===== config.mk =====
export PLATFORM = asap7
export DESIGN_NAME = lock_indicator_ctrl
export DESIGN_NICKNAME = d
export VERILOG_FILES = /design/src/rtl/lock_indicator_ctrl.sv
export SDC_FILE = /design/constraint.sdc
export NUM_CORES = 1
export LEC_CHECK = 0
export BUFFER_PORTS_ARGS = -buffer_cell BUFx2_ASAP7_75t_R
export CORE_ASPECT_RATIO = 0.8
export CORE_MARGIN = 1
export CORE_UTILIZATION = 45
export CORNER = TC
export CTS_BUF_LIST = BUFx16f_ASAP7_75t_R
export CTS_CLUSTER_SIZE = 20
export DETAILED_ROUTE_END_ITERATION = 10
export GPL_TIMING_DRIVEN = 0
export PLACE_DENSITY = 0.66
export SLEW_MARGIN = 40
export SYNTH_ARGS = -nofsm -noshare
export SYNTH_HDL_FRONTEND = slang
export SYNTH_SLANG_ARGS = --single-unit

===== constraint.sdc =====
# times in ps, capacitances in fF
create_clock -name clk -period 390 [get_ports clk]
set_input_delay 78 -clock clk [delete_from_list [all_inputs] [get_ports clk]]
set_output_delay 78 -clock clk [all_outputs]
set_load 2 [all_outputs]

===== src/rtl/lock_indicator_ctrl.sv =====
// lock_indicator_ctrl
// Indicator stage for the 24-bit sequence lock. It turns the checker's
// one-cycle pass/fail verdicts and the sticky lockout level into timed
// LED patterns (active-low) and an optional piezo square-wave tone.
//
// Build option: define LOCK_INDICATOR_BEEP_EN to build the tone generator.
// Without it, beep is tied low and the LED/busy behaviour is unchanged.
//
// All outputs are registered. They are loaded from the next-state
// decode, so a pulse sampled at an edge is visible right after that edge.

module lock_indicator_ctrl #(
    parameter int HOLD_CYCLES  = 25000000,
    parameter int BLINK_CYCLES = 12500000,
    parameter int TONE_HALF    = 25000
) (
    input  logic       clk,
    input  logic       rst,
    input  logic       pass_pulse,
    input  logic       fail_pulse,
    input  logic       lockout,
    output logic [1:0] led_r,
    output logic [1:0] led_g,
    output logic       beep,
    output logic       busy
);

    localparam logic [24:0] HOLD_MAX  = 25'(HOLD_CYCLES - 1);
    localparam logic [23:0] BLINK_MAX = 24'(BLINK_CYCLES - 1);

    typedef enum logic [1:0] {
        IDLE,
        PASS_SHOW,
        FAIL_SHOW,
        LOCKED
    } state_t;

    state_t      state;
    state_t      state_nxt;
    logic [24:0] hold_cnt;
    logic [23:0] blink_cnt;
    logic        blink_off;
    logic        blink_off_nxt;
    logic        hold_restart;
    logic        red_on_nxt;

    // Next-state decode: lockout beats fail beats pass beats hold timeout
    always_comb begin
        state_nxt     = state;
        hold_restart  = 1'b0;
        blink_off_nxt = 1'b0;

        if (state == LOCKED || lockout) begin
            state_nxt = LOCKED;
        end else if (fail_pulse) begin
            state_nxt    = FAIL_SHOW;
            hold_restart = 1'b1;
        end else if (pass_pulse) begin
            state_nxt    = PASS_SHOW;
            hold_restart = 1'b1;
        end else if ((state == PASS_SHOW || state == FAIL_SHOW) && hold_cnt == HOLD_MAX) begin
            state_nxt = IDLE;
        end

        // The blink phase starts with red on at lock entry and flips on each wrap
        if (state_nxt == LOCKED && state == LOCKED) begin
            blink_off_nxt = (blink_cnt == BLINK_MAX) ? ~blink_off : blink_off;
        end

        red_on_nxt = (state_nxt == FAIL_SHOW) || (state_nxt == LOCKED && !blink_off_nxt);
    end

    // Main FSM: state, hold/blink timers and the registered LED/busy outputs
    always_ff @(posedge clk) begin
        if (!rst) begin
            state     <= IDLE;
            hold_cnt  <= '0;
            blink_cnt <= '0;
            blink_off <= 1'b0;
            led_r     <= 2'b11;
            led_g     <= 2'b11;
            busy      <= 1'b0;
        end else begin
            state     <= state_nxt;
            blink_off <= blink_off_nxt;

            if (state_nxt != state || hold_restart ||
                !(state_nxt == PASS_SHOW || state_nxt == FAIL_SHOW)) begin
                hold_cnt <= '0;
            end else if (hold_cnt != HOLD_MAX) begin
                hold_cnt <= hold_cnt + 25'd1;
            end

            if (state_nxt == LOCKED && state == LOCKED) begin
                blink_cnt <= (blink_cnt == BLINK_MAX) ? '0 : blink_cnt + 24'd1;
            end else begin
                blink_cnt <= '0;
            end

            led_r <= red_on_nxt ? 2'b00 : 2'b11;
            led_g <= (state_nxt == PASS_SHOW) ? 2'b00 : 2'b11;
            busy  <= (state_nxt != IDLE);
        end
    end

`ifdef LOCK_INDICATOR_BEEP_EN

    localparam logic [15:0] TONE_MAX = 16'(TONE_HALF - 1);

    logic [15:0] tone_cnt;
    logic        tone_run;

    // The tone follows the red LEDs; a burst continues only while red stays lit
    assign tone_run = (led_r == 2'b00) && red_on_nxt;

    // Tone generator: square wave that always begins each burst low
    always_ff @(posedge clk) begin
        if (!rst) begin
            tone_cnt <= '0;
            beep     <= 1'b0;
        end else if (tone_run) begin
            if (tone_cnt == TONE_MAX) begin
                tone_cnt <= '0;
                beep     <= ~beep;
            end else begin
                tone_cnt <= tone_cnt + 16'd1;
            end
        end else begin
            tone_cnt <= '0;
            beep     <= 1'b0;
        end
    end

`else

    assign beep = 1'b0;

`endif

endmodule


===== asap7_excerpts/config.mk =====
# Excerpt of asap7/config.mk
# The design's config.mk overrides what is set with ?=.
export DONT_USE_CELLS          = *x1p*_ASAP7* *xp*_ASAP7*
export DONT_USE_CELLS          += SDF* ICG*
export PLACE_DENSITY ?= 0.60
export MIN_ROUTING_LAYER       ?= M2
export MIN_CLK_ROUTING_LAYER   ?= M4
export MAX_ROUTING_LAYER       ?= M7

===== asap7_excerpts/tech.lef =====
# Excerpt of asap7/lef/asap7_tech_1x_201209.lef
LAYER M1
  TYPE ROUTING ;
  DIRECTION VERTICAL ;
  PITCH 0.036 ;
  WIDTH 0.018 ;
END M1
LAYER M2
  TYPE ROUTING ;
  DIRECTION HORIZONTAL ;
  WIDTH 0.018 ;
  PITCH 0.045 0.036 ;
END M2
LAYER M3
  TYPE ROUTING ;
  DIRECTION VERTICAL ;
  PITCH 0.036 ;
  WIDTH 0.018 ;
END M3
LAYER M4
  TYPE ROUTING ;
  DIRECTION HORIZONTAL ;
  PITCH 0.048 ;
  WIDTH 0.024 ;
END M4
LAYER M5
  TYPE ROUTING ;
  DIRECTION VERTICAL ;
  PITCH 0.048 ;
  WIDTH 0.024 ;
END M5
LAYER M6
  TYPE ROUTING ;
  DIRECTION HORIZONTAL ;
  PITCH 0.064 ;
  WIDTH 0.032 ;
END M6
LAYER M7
  TYPE ROUTING ;
  DIRECTION VERTICAL ;
  PITCH 0.064 ;
  WIDTH 0.032 ;
  TYPE ROUTING ;
  DIRECTION VERTICAL ;
END M7
# Excerpt of asap7/lef/asap7sc7p5t_28_R_1x_220121a.lef
SITE asap7sc7p5t
  CLASS CORE ;
  SIZE 0.054 BY 0.270 ;
END asap7sc7p5t

===== asap7_excerpts/setRC.tcl =====
# Excerpt of asap7/setRC.tcl
# Resistance in kohm and capacitance in fF, per um of wire. Final timing uses extracted values instead.
set_layer_rc -layer M2 -resistance 4.62311E-02 -capacitance 1.84542E-01
set_layer_rc -layer M3 -resistance 3.63251E-02 -capacitance 1.53955E-01
set_layer_rc -layer M4 -resistance 2.03083E-02 -capacitance 1.89434E-01
set_layer_rc -layer M5 -resistance 1.93005E-02 -capacitance 1.71593E-01
set_layer_rc -layer M6 -resistance 1.18619E-02 -capacitance 1.76146E-01
set_layer_rc -layer M7 -resistance 1.25311E-02 -capacitance 1.47030E-01
set_wire_rc -signal -resistance 3.23151E-02 -capacitance 1.73323E-01
set_wire_rc -clock -resistance 5.13971E-02 -capacitance 1.44549E-01

===== asap7_excerpts/cells.lib =====
/* Parts of the Liberty data used for synthesis and timing (excerpt, values as in the source).
   Cells: for some kinds of gate, the type with the most instances after synthesis of the first run.
   It also covers part of the worst setup path after synthesis of the first run. Delay tables are
   given for some arcs of that path. All files have the units and conditions of the first.
   Everything else is left out. */
/* asap7/lib/NLDM/asap7sc7p5t_INVBUF_RVT_TT_nldm_220122.lib.gz */
library (asap7sc7p5t_INVBUF_RVT_TT_nldm_211120) {
  delay_model : table_lookup;
  capacitive_load_unit (1,ff);
  leakage_power_unit : "1pW";
  time_unit : "1ps";
  voltage_unit : "1V";
  nom_temperature : 25;
  nom_voltage : 0.7;
  operating_conditions (PVT_0P7V_25C) {
    process : 1;
    temperature : 25;
    voltage : 0.7;
  }
  lu_table_template (delay_template_7x7_x1) {
    variable_1 : input_net_transition;
    variable_2 : total_output_net_capacitance;
  }
  cell (BUFx6f_ASAP7_75t_R) {
    area : 0.1458;
    pin (Y) {
      direction : output;
      function : "A";
      timing () {
        related_pin : "A";
        timing_sense : positive_unate;
        timing_type : combinational;
        cell_fall (delay_template_7x7_x1) {
          index_1 ("5, 10, 20, 40, 80, 160, 320");
          index_2 ("2.88, 5.76, 11.52, 23.04, 46.08, 92.16, 184.32");
          values ( \
            "15.8558, 18.1043, 21.8641, 28.5753, 41.4033, 66.7055, 117.228", \
            "17.6858, 19.9362, 23.7036, 30.4251, 43.2495, 68.5685, 119.083", \
            "21.2604, 23.4789, 27.2467, 33.9522, 46.7578, 72.028, 122.543", \
            "27.2737, 29.6023, 33.501, 40.2615, 53.0502, 78.4474, 128.971", \
            "35.5785, 38.1133, 42.1747, 49.1103, 61.9839, 87.2891, 137.748", \
            "46.8189, 49.6562, 54.0969, 61.3466, 74.2953, 99.6163, 150.213", \
            "62.2754, 65.5446, 70.569, 78.3292, 91.6669, 116.761, 167" \
          );
        }
      }
    }
    pin (A) {
      direction : input;
      capacitance : 1.20287;
    }
  }
}
/* asap7/lib/NLDM/asap7sc7p5t_SEQ_RVT_TT_nldm_220123.lib */
library (asap7sc7p5t_SEQ_RVT_TT_nldm_220123) {
  cell (DFFHQNx1_ASAP7_75t_R) {
    area : 0.2916;
    leakage_power () {
      value : 229.737;
    }
    pin (QN) {
      direction : output;
      function : "IQN";
    }
    pin (CLK) {
      direction : input;
      capacitance : 0.474736;
    }
    pin (D) {
      direction : input;
      capacitance : 0.558822;
    }
    ff (IQN,IQNN) {
      clocked_on : "CLK";
      next_state : "!D";
    }
  }
}
/* asap7/lib/NLDM/asap7sc7p5t_SIMPLE_RVT_TT_nldm_211120.lib.gz */
library (asap7sc7p5t_SIMPLE_RVT_TT_nldm_211120) {
  lu_table_template (delay_template_7x7_x1) {
    variable_1 : input_net_transition;
    variable_2 : total_output_net_capacitance;
  }
  cell (AND3x1_ASAP7_75t_R) {
    area : 0.08748;
    leakage_power () {
      value : 100.76;
    }
    pin (Y) {
      direction : output;
      function : "(A * B * C)";
    }
    pin (A) {
      direction : input;
      capacitance : 0.589755;
    }
    pin (B) {
      direction : input;
      capacitance : 0.553015;
    }
    pin (C) {
      direction : input;
      capacitance : 0.55229;
    }
  }
  cell (AND3x2_ASAP7_75t_R) {
    area : 0.10206;
    pin (Y) {
      direction : output;
      function : "(A * B * C)";
      timing () {
        related_pin : "C";
        timing_sense : positive_unate;
        timing_type : combinational;
        cell_rise (delay_template_7x7_x1) {
          index_1 ("5, 10, 20, 40, 80, 160, 320");
          index_2 ("1.44, 2.88, 5.76, 11.52, 23.04, 46.08, 92.16");
          values ( \
            "28.4728, 32.6831, 39.7317, 52.047, 75.2912, 121.055, 212.298", \
            "29.4697, 33.7003, 40.7189, 53.0477, 76.2964, 122.062, 213.306", \
            "31.2282, 35.4503, 42.4822, 54.8021, 78.0484, 123.815, 215.06", \
            "34.4081, 38.6783, 45.7225, 58.0722, 81.328, 127.091, 218.334", \
            "39.4322, 43.8043, 50.9881, 63.4838, 86.8815, 132.658, 223.892", \
            "46.8616, 51.4151, 58.7576, 71.4573, 94.9585, 140.929, 232.218", \
            "57.3163, 62.2785, 70.1061, 83.1263, 106.639, 152.69, 244.015" \
          );
        }
      }
    }
    pin (A) {
      direction : input;
      capacitance : 0.590458;
    }
    pin (B) {
      direction : input;
      capacitance : 0.550805;
    }
    pin (C) {
      direction : input;
      capacitance : 0.584114;
    }
  }
  cell (NAND2x1_ASAP7_75t_R) {
    area : 0.08748;
    leakage_power () {
      value : 91.2355;
    }
    pin (Y) {
      direction : output;
      function : "(!A) + (!B)";
    }
    pin (A) {
      direction : input;
      capacitance : 0.990183;
    }
    pin (B) {
      direction : input;
      capacitance : 0.990331;
    }
  }
  cell (OR3x1_ASAP7_75t_R) {
    area : 0.08748;
    leakage_power () {
      value : 98.7865;
    }
    pin (Y) {
      direction : output;
      function : "(A) + (B) + (C)";
    }
    pin (A) {
      direction : input;
      capacitance : 0.591509;
    }
    pin (B) {
      direction : input;
      capacitance : 0.553062;
    }
    pin (C) {
      direction : input;
      capacitance : 0.553348;
    }
  }
}

# The excerpt's cells in the synthesized netlist of the first run
# synth_cells_by_type
cell_type,count,area_um2
DFFHQNx1,55,16.038
AND3x1,26,2.274
NAND2x1,23,2.012
OR3x1,19,1.662
BUFx6f,4,0.583
AND3x2,1,0.102
types not in the excerpt (23),139,13.982
all cells,267,36.654

# Worst setup path after synthesis of the first run, arc by arc
# No wires, ideal clock.
# synth_path_start
path_type,flip-flop to flip-flop
launch_clock_arrival_ps,0.0
# synth_arcs
cell_type,pins,edges,input_slew_ps,output_load_fF,arc_delay_ps,t_out_ps
DFFHQNx1,CLK->QN,rise->fall,0.0,3.88,61.5,61.5
OR5x1,C->Y,fall->fall,41.3,1.20,53.3,114.8
BUFx6f,A->Y,fall->fall,19.9,5.14,23.0,137.8
OR5x1,C->Y,fall->fall,10.7,1.20,47.3,185.1
BUFx6f,A->Y,fall->fall,20.1,4.81,22.8,207.8
OR3x2,B->Y,fall->fall,10.3,2.72,39.2,247.0
BUFx6f,A->Y,fall->fall,19.0,7.49,24.3,271.3
OAI21x1,A1->Y,fall->rise,13.3,0.58,12.3,283.6
AND3x2,C->Y,rise->rise,14.6,0.56,27.7,311.3
# synth_path_end
t_arrival_ps,311.3
required_time_ps,369.9
setup_slack_ps,58.6

==> results of run 1 <==
sequential cells by signal (all words and copies together) (netlist names):
signal / count
state: 2
led_r: 1
led_g: 1
blink_off: 1
hold_cnt: 25
blink_cnt: 24
busy: 1
cells in the mapped netlist, drive strengths merged:
| master | number | area share, % |
|---|---|---|
| DFFHQN | 55 | 44 |
| AND3 | 27 | 6.5 |
| NAND2 | 23 | 5.5 |
| OR3 | 20 | 4.8 |
| INV | 17 | 2.0 |
| OAI21 | 16 | 5.1 |
| OR2 | 15 | 3.6 |
| BUF | 13 | 3.5 |
| OA211 | 13 | 4.1 |
| OR4 | 13 | 3.6 |
| AND2 | 10 | 2.4 |
| OR5 | 10 | 3.2 |
| NOR2 | 7 | 1.7 |
| OA21 | 5 | 1.4 |
| XNOR2 | 5 | 2.2 |
| XOR2 | 5 | 2.2 |
| AND4 | 3 | 0.84 |
| AO21 | 2 | 0.48 |
| AOI21 | 2 | 0.64 |
| AND5 | 1 | 0.32 |
| AO211 | 1 | 0.64 |
| AO31 | 1 | 0.64 |
| NAND3 | 1 | 0.44 |
| NOR3 | 1 | 0.44 |
| TIELO | 1 | 0.12 |
layout make-up:
class	count	area [sq um]
Inverter	17	0.7436
Tap cell	58	1.691
Buffer	13	1.268
Sequential cell	55	16.04
Multi-Input combinational cell	181	18.56
Tie cell	1	0.04374
Clock buffer	5	1.604
Fill cell	388	37.94
Clock inverter	3	0.1750
Timing Repair Buffer	8	0.5832
stage by stage:
stage / utilization (%) / worst slack, ps
finish: 51.76 / 51.02
detailed placement: 49.50 / 47.18
CTS: 51.76 / 50.58
floorplan: - / 58.57
global placement: 49.50 / 48.15
global route: 51.76 / 40.92
final timing paths:
| path | start | end | slack [ps] |
|---|---|---|---|
| worst max register to register | hold_cnt[2] | hold_cnt[24] | 51 |
| worst min-delay path | rst | led_g[0] | 62 |
| worst min register to register | blink_cnt[4] | blink_cnt[4] | 68 |
| worst max-delay path | hold_cnt[2] | hold_cnt[24] | 51 |
layer usage:
metal | wire (um) | GRT usage [%]
M2 | 267 | 14.73
M6 | 0 | 0
M5 | 7 | 1.468
M4 | 32 | 1.810
M7 | 0 | 0
M3 | 227 | 10.13
critical path, delay by kind of cell, from the launching register on:
family | cells | cell delay, ps
simple gates | 4 | 171
buf+inv | 3 | 72
flops | 1 | 67
compound gates | 1 | 13
cells by family after synthesis:
| group | after synthesis | synth area share [%] |
|---|---|---|
| AND/OR/NAND/NOR | 131 | 33.25 |
| XOR/XNOR | 10 | 4.375 |
| buffers and inverters | 30 | 5.489 |
| flip-flops | 55 | 43.75 |
| AO/OA/AOI/OAI | 40 | 13.01 |
| other | 1 | 0.1193 |
report_power, final:
group	total (mW)	switching (mW)	internal, mW
sequential	0.171	0.00106	0.170
combinational	0.0109	0.00575	0.00513
clock	0.151	0.0600	0.0907
==> results.toml, run 1 <==
[worst_setup_path]
crit_path_end_kind = "flop"
worstSetupPathType = "reg2reg"
worst_path_most_repeated_cell = "BUFx6f"
crit_required_ps = 420
path_max_fanout = 10
cp_slowest_cell = "DFFHQNx1"
crit_chain = "OR5x1 -> BUFx6f -> OR5x1 -> BUFx6f -> OR3x2 -> BUFx6f -> OAI21x1 -> AND3x2"
critPathArrivalTime_ps = 369
crit_path_max_incr_delay_ps = 67
setup.worst_path.start_class = "flop"
reg2regPathDepth = 8

[detailed_routing]
drtIter0Drc = 45
avgRoutedWirePerCell_um = 1.569
drc = 0
wl_um = 535
ant_nets = 0
via_per_inst = 6.666
first_pass_iters = 3
vias = 2273

[floorplanning]
start_util_pct = 46.61
rows = 29
die_area_sq_um = 121.8
die_y_um = 10.07
coreArea_sq_um = 78.64
die_x_um = 12.09
pin_count = 11

[synth]
ys_seq_area_share_pct = 43.75
synth_fp_nets = 272
yosysWarnings = 1
synth-seq-cells = 55
netlist_area_sq_um = 36.65
synthDistinctLibCells = 29
avgSynthCellArea_sq_um = 0.1373
synth_cells = 267

[cts]
cts_setup_buffers = 0
cts-hold-fix-buffers = 0
cts_buffers = 5
post_cts_resized = 0
cts-htree-levels = 2
clock_sinks = 55
clk_pin_slew_ps = 12
cts_tree = "built"
cts_root_buf = "BUFx16f"
clk_path_buf_depth = 2
clk_latency_ps = 42

[finish]
final_area_sq_um = 40.71
diodes = 0
layout.nets = 287
mostFrequentLayoutCells = "DFFHQNx1 (55), AND3x1 (26), NAND2x1 (23)"
layout_commonest_cell = "DFFHQNx1"
final_cells = 341
drive_gt1_share_pct = 30.39
syn2layout_area_growth_pct = 11.06

[hold_path]
min_path_cells = 2
min_path_type = "in2reg"

[placed_design]
placed_cell_area_sq_um = 38.93
port_buffers = 8
place_inst = 333
gp_congestion = 0.5409
dp_hpwl_um = 399.8

[power]
total_power_uw = 332.2
powerDensity_nw_per_um2 = 8162
ir_worst_vdd_v = 0.003957
p_leak_nw = 37.59

[sta]
rsz0062_at_grt = "no"
fin_skew_ps = 3.448
slew_headroom_pct = 80.78
clock.fmax_mhz = 2950
report.final.slew_viol_count = 0
fin_crit_sh_pct = 86.92
hold_viol = 0
period_minus_slack_ps = 339.0
worst_pin_slew_ps = 61.51
final-setup-viol-count = 0
finalSetupTns_ps = 0
hold_slack_ps = 61.83

[global_route]
grt_pass1_vias = 2139
grt_pass1_wl_um = 933
grt_max_degree = 17
grtUsageTotal_pct = 5.762
grt.overflow.total = 0

[outcome]
status = "complete, no violations"

[run]
maxCapViolCount = 0
Note: power is estimated with default switching activity, not from simulation.
==> inputs of run 2 (changes only) <==
--- a/config.mk
+++ b/config.mk
@@ -15,6 +15,7 @@
 export DETAILED_ROUTE_END_ITERATION = 10
 export GPL_TIMING_DRIVEN = 0
 export PLACE_DENSITY = 0.66
+export REMOVE_ABC_BUFFERS = 1
 export SLEW_MARGIN = 40
 export SYNTH_ARGS = -nofsm -noshare
 export SYNTH_HDL_FRONTEND = slang
==> results.toml, run 2 (synthesis results as in run 1) <==
[floorplanning]
die_x_um = 12.09
pin_count = 11
rows = 29
die_area_sq_um = 121.8
die_y_um = 10.07
coreArea_sq_um = 78.64
start_util_pct = 46.61

[cts]
clk_pin_slew_ps = 13
cts_tree = "built"
cts_setup_buffers = 0
post_cts_resized = 0
cts-htree-levels = 2
cts_buffers = 5
clock_sinks = 55
cts_root_buf = "BUFx16f"
clk_path_buf_depth = 2
cts-hold-fix-buffers = 0
clk_latency_ps = 41

[detailed_routing]
wl_um = 502
drtIter0Drc = 29
m2Wirelength_um = 246
wl_m4_um = 26
m3_length_um = 219
avgRoutedWirePerCell_um = 1.526
ant_nets = 0
vias = 2224
via_per_inst = 6.760
first_pass_iters = 3
drc = 0

[worst_setup_path]
path_max_fanout = 12
crit_path_end_kind = "flop"
setup.worst_path.start_class = "flop"
crit_required_ps = 420
r2r_end = "hold_cnt[19]"
worstSetupPathType = "reg2reg"
reg2regPathDepth = 5
r2r-start = "hold_cnt[2]"
rrSetupSlack_ps = 29
critPathArrivalTime_ps = 391

[global_route]
grtUsageTotal_pct = 5.319
grt_max_degree = 25
grt_pass1_wl_um = 862
grt.overflow.total = 0
grt_pass1_vias = 2083

[finish]
diodes = 0
reg_top3 = "hold_cnt: 25 flops, blink_cnt: 24 flops, state: 2 flops"
syn2layout_area_growth_pct = 7.717
layout_commonest_cell = "DFFHQNx1"
fillers = 390
largest_register_ffs = 25
drive_gt1_share_pct = 26.57
final_cells = 329
fin_util_pct = 50.20
regMostFlops = "hold_cnt"
layout.nets = 275
mostFrequentLayoutCells = "DFFHQNx1 (55), AND3x1 (26), NAND2x1 (23)"

[placed_design]
dp_hpwl_um = 353.7
port_buffers = 9
place_inst = 321
dp_slack_ps = 27.66
gp_congestion = 0.4946

[sta]
period_minus_slack_ps = 360.5
report.final.slew_viol_count = 0
rsz0062_at_grt = "no"
clock.fmax_mhz = 2774
hold_viol = 0
final-setup-viol-count = 0
fin_crit_sh_pct = 92.45
worst_pin_slew_ps = 143.4
finalSetupTns_ps = 0
slew_headroom_pct = 55.20
fin_skew_ps = 3.447
worst_slack_ps = 29.46

[power]
seqPwrFrac_pct = 51.8
switching_share_pct = 19.79
powerDensity_nw_per_um2 = 8348
p_comb_share_pct = 3.0
p_clk_share_pct = 45.2
internal_power_uw = 264.4
p_switching_uw = 65.22
p_leak_nw = 34.80
ir_worst_vdd_v = 0.003205

[hold_path]
hold_end = "led_g[0]"
min-delay-start = "rst"
min_path_cells = 2
min_path_type = "in2reg"

[outcome]
status = "complete, no violations"

[run]
maxCapViolCount = 0
-- run 2: worst max-delay path, cell delays in order (launching register included) --
cell,delay (ps)
DFFHQNx1,67
OR5x1,76
OR5x1,77
OR3x2,64
XOR2x2,43
AND2x2,19
-- run 2: how the worst max path moves through the flow --
stage / startpoint / end / slack (ps)
floorplan: hold_cnt[2] / hold_cnt[19] / 47
global placement: hold_cnt[2] / hold_cnt[19] / 26
detailed placement: hold_cnt[2] / hold_cnt[19] / 28
CTS: hold_cnt[2] / hold_cnt[19] / 33
global route: hold_cnt[2] / hold_cnt[19] / 23
finish: hold_cnt[2] / hold_cnt[19] / 29
-- run 2: metrics by stage --
stage          instance area, sq um  power, mW  hold WS (ps)
5_1_grt                       39.48     0.3367         63.25
2_1_floorplan                 35.39     0.1819         63.48
3_3_place_gp                  37.73     0.1851         65.78
4_1_cts                       39.48     0.3321         60.89
6_report                      39.48     0.3296         61.32
3_5_place_dp                  37.73     0.1852         65.90
-- run 2: routing by layer --
| layer | GRT usage (%) | part of all wire, % | vias to the layer above |
|---|---|---|---|
| M3 | 9.561 | 44 | 62 |
| M7 | 0 | 0 | - |
| M4 | 1.842 | 5.2 | 11 |
| M5 | 1.537 | 1.8 | 0 |
| M1 | - | - | 943 |
| M6 | 0 | 0 | 0 |
| M2 | 13.05 | 49 | 1208 |
-- run 2: cell type report --
| cell class | instances | area, sq um | share of cell area (%) |
|---|---|---|---|
| multi-input cells | 181 | 18.56 | 47.01 |
| repair buffers | 9 | 0.6561 | 1.662 |
| well taps | 58 | 1.691 | 4.284 |
| tie cells | 1 | 0.04374 | 0.1108 |
| inverters | 17 | 0.7436 | 1.883 |
| flip-flops and latches | 55 | 16.04 | 40.62 |
| clock inverters | 3 | 0.1458 | 0.3693 |
| clock buffers | 5 | 1.604 | 4.062 |
-- run 2: power by group through the flow --
| stage | clock, mW | sequential, mW | combinational [mW] |
|---|---|---|---|
| floorplan | 0 | 0.175 | 0.00689 |
| global placement | 0 | 0.175 | 0.0100 |
| detailed placement | 0 | 0.175 | 0.0100 |
| CTS | 0.151 | 0.171 | 0.0101 |
| global route | 0.156 | 0.171 | 0.0105 |
| finish | 0.149 | 0.171 | 0.00990 |
==> inputs of run 3 (changes only) <==
--- a/config.mk
+++ b/config.mk
@@ -14,7 +14,7 @@
 export CTS_CLUSTER_SIZE = 20
 export DETAILED_ROUTE_END_ITERATION = 10
 export GPL_TIMING_DRIVEN = 0
-export PLACE_DENSITY = 0.66
+export PLACE_DENSITY = 0.72
 export REMOVE_ABC_BUFFERS = 1
 export SLEW_MARGIN = 40
 export SYNTH_ARGS = -nofsm -noshare
==> results.toml, run 3 (synthesis results as in run 1) <==
[outcome]
status = "complete, no violations"

[finish]
final_area_sq_um = 39.53
layout_commonest_cell = "DFFHQNx1"
fillers = 383
mostFrequentLayoutCells = "DFFHQNx1 (55), AND3x1 (26), NAND2x1 (23)"
fin_util_pct = 50.26
diodes = 0
drive_gt1_share_pct = 27.31
largest_register_ffs = 25
layout.nets = 275
regMostFlops = "hold_cnt"
reg_top3 = "hold_cnt: 25 flops, blink_cnt: 24 flops, state: 2 flops"
syn2layout_area_growth_pct = 7.837

[cts]
clock_sinks = 55
cts_buffers = 5
cts-htree-levels = 2
clk_latency_ps = 41
cts_setup_buffers = 0
clk_pin_slew_ps = 14
cts_tree = "built"
cts_root_buf = "BUFx16f"
clk_path_buf_depth = 2
cts-hold-fix-buffers = 0
post_cts_resized = 0

[global_route]
grt_pass1_wl_um = 864
grt_max_degree = 25
grtUsageTotal_pct = 5.247
grt_pass1_vias = 2116
grt.overflow.total = 0

[power]
internal_power_uw = 264.9
p_leak_nw = 34.87
p_comb_share_pct = 3.0
switching_share_pct = 20.25
seqPwrFrac_pct = 51.3
ir_worst_vdd_v = 0.003797
p_clk_share_pct = 45.7
p_switching_uw = 67.26
powerDensity_nw_per_um2 = 8403

[sta]
worst_pin_slew_ps = 147.7
clock.fmax_mhz = 2762
fin_skew_ps = 3.575
fin_crit_sh_pct = 92.83
rsz0062_at_grt = "no"
slew_headroom_pct = 53.83
hold_viol = 0
report.final.slew_viol_count = 0
hold_slack_ps = 58.34
finalSetupTns_ps = 0
period_minus_slack_ps = 362.1
final-setup-viol-count = 0

[placed_design]
gp_congestion = 0.5206
port_buffers = 9
placed_cell_area_sq_um = 37.73
dp_hpwl_um = 355.4

[detailed_routing]
m2Wirelength_um = 238
first_pass_iters = 3
via_per_inst = 6.821
avgRoutedWirePerCell_um = 1.520
wl_um = 500
routed.top_layer = "M5"
wl_m4_um = 23
m3_length_um = 228
drtIter0Drc = 49
ant_nets = 0
vias = 2244
drc = 0

[floorplanning]
die_area_sq_um = 121.8
rows = 29
coreArea_sq_um = 78.64
die_y_um = 10.07
start_util_pct = 46.61
die_x_um = 12.09
pin_count = 11

[worst_setup_path]
crit_path_end_kind = "flop"
setup.worst_path.start_class = "flop"
cp_slowest_cell = "OR5x1"
path_max_fanout = 12
crit_required_ps = 420
crit_chain = "OR5x1 -> OR5x1 -> OR3x2 -> XOR2x2 -> AND2x2"
crit_path_max_incr_delay_ps = 76
worstSetupPathType = "reg2reg"
crit_buf_inv = 0
worst_path_most_repeated_cell = "OR5x1"
critPathArrivalTime_ps = 392
cpLargestDelayFamily = "simple AND/OR/NAND/NOR gates"

[hold_path]
min_path_type = "in2reg"

[run]
maxCapViolCount = 0
-- run 3: changes by cell type in the layout (fill, tap and decap cells not counted) --
cell / previous run / this run
INVx3: 0 / 1
INVx2: 1 / 2
INVx1: 19 / 17
-- run 3: metal layers --
layer / vias to the layer above / track usage, %
M7: - / 0
M6: 0 / 0
M5: 0 / 1.607
M4: 9 / 1.616
M3: 48 / 9.664
M2: 1244 / 12.70
M1: 943 / -
-- run 3: power by group through the flow --
stage | clock (mW) | combinational, mW | sequential (mW)
5_1_grt | 0.157 | 0.0104 | 0.170
3_5_place_dp | 0 | 0.0100 | 0.175
4_1_cts | 0.153 | 0.0100 | 0.171
2_1_floorplan | 0 | 0.00689 | 0.175
6_report | 0.152 | 0.00995 | 0.170
3_3_place_gp | 0 | 0.00997 | 0.175
-- run 3: worst paths after layout --
kind | endpoint | from | slack, ps | depth (start not counted)
min | led_g[0] | rst | 58 | 2
max reg2reg | hold_cnt[19] | hold_cnt[2] | 28 | 5
min reg2reg | blink_cnt[4] | blink_cnt[4] | 68 | 2
max | hold_cnt[19] | hold_cnt[2] | 28 | 5
-- run 3: final cells by class --
type	count	area (sq um)	share of cell area (%)
well taps	58	1.691	4.279
flip-flops and latches	55	16.04	40.58
tie cells	1	0.04374	0.1107
repair buffers	9	0.6561	1.660
clock inverters	3	0.1895	0.4795
multi-input cells	181	18.56	46.96
clock buffers	5	1.604	4.058
inverters	17	0.7436	1.881
-- run 3: through the flow --
stage	instances	total power, mW	setup WS (ps)
floorplan	254	0.1819	47.05
finish	329	0.3321	27.94
detailed placement	321	0.1851	23.96
global placement	321	0.1851	27.22
CTS	329	0.3340	30.21
global route	329	0.3382	20.94
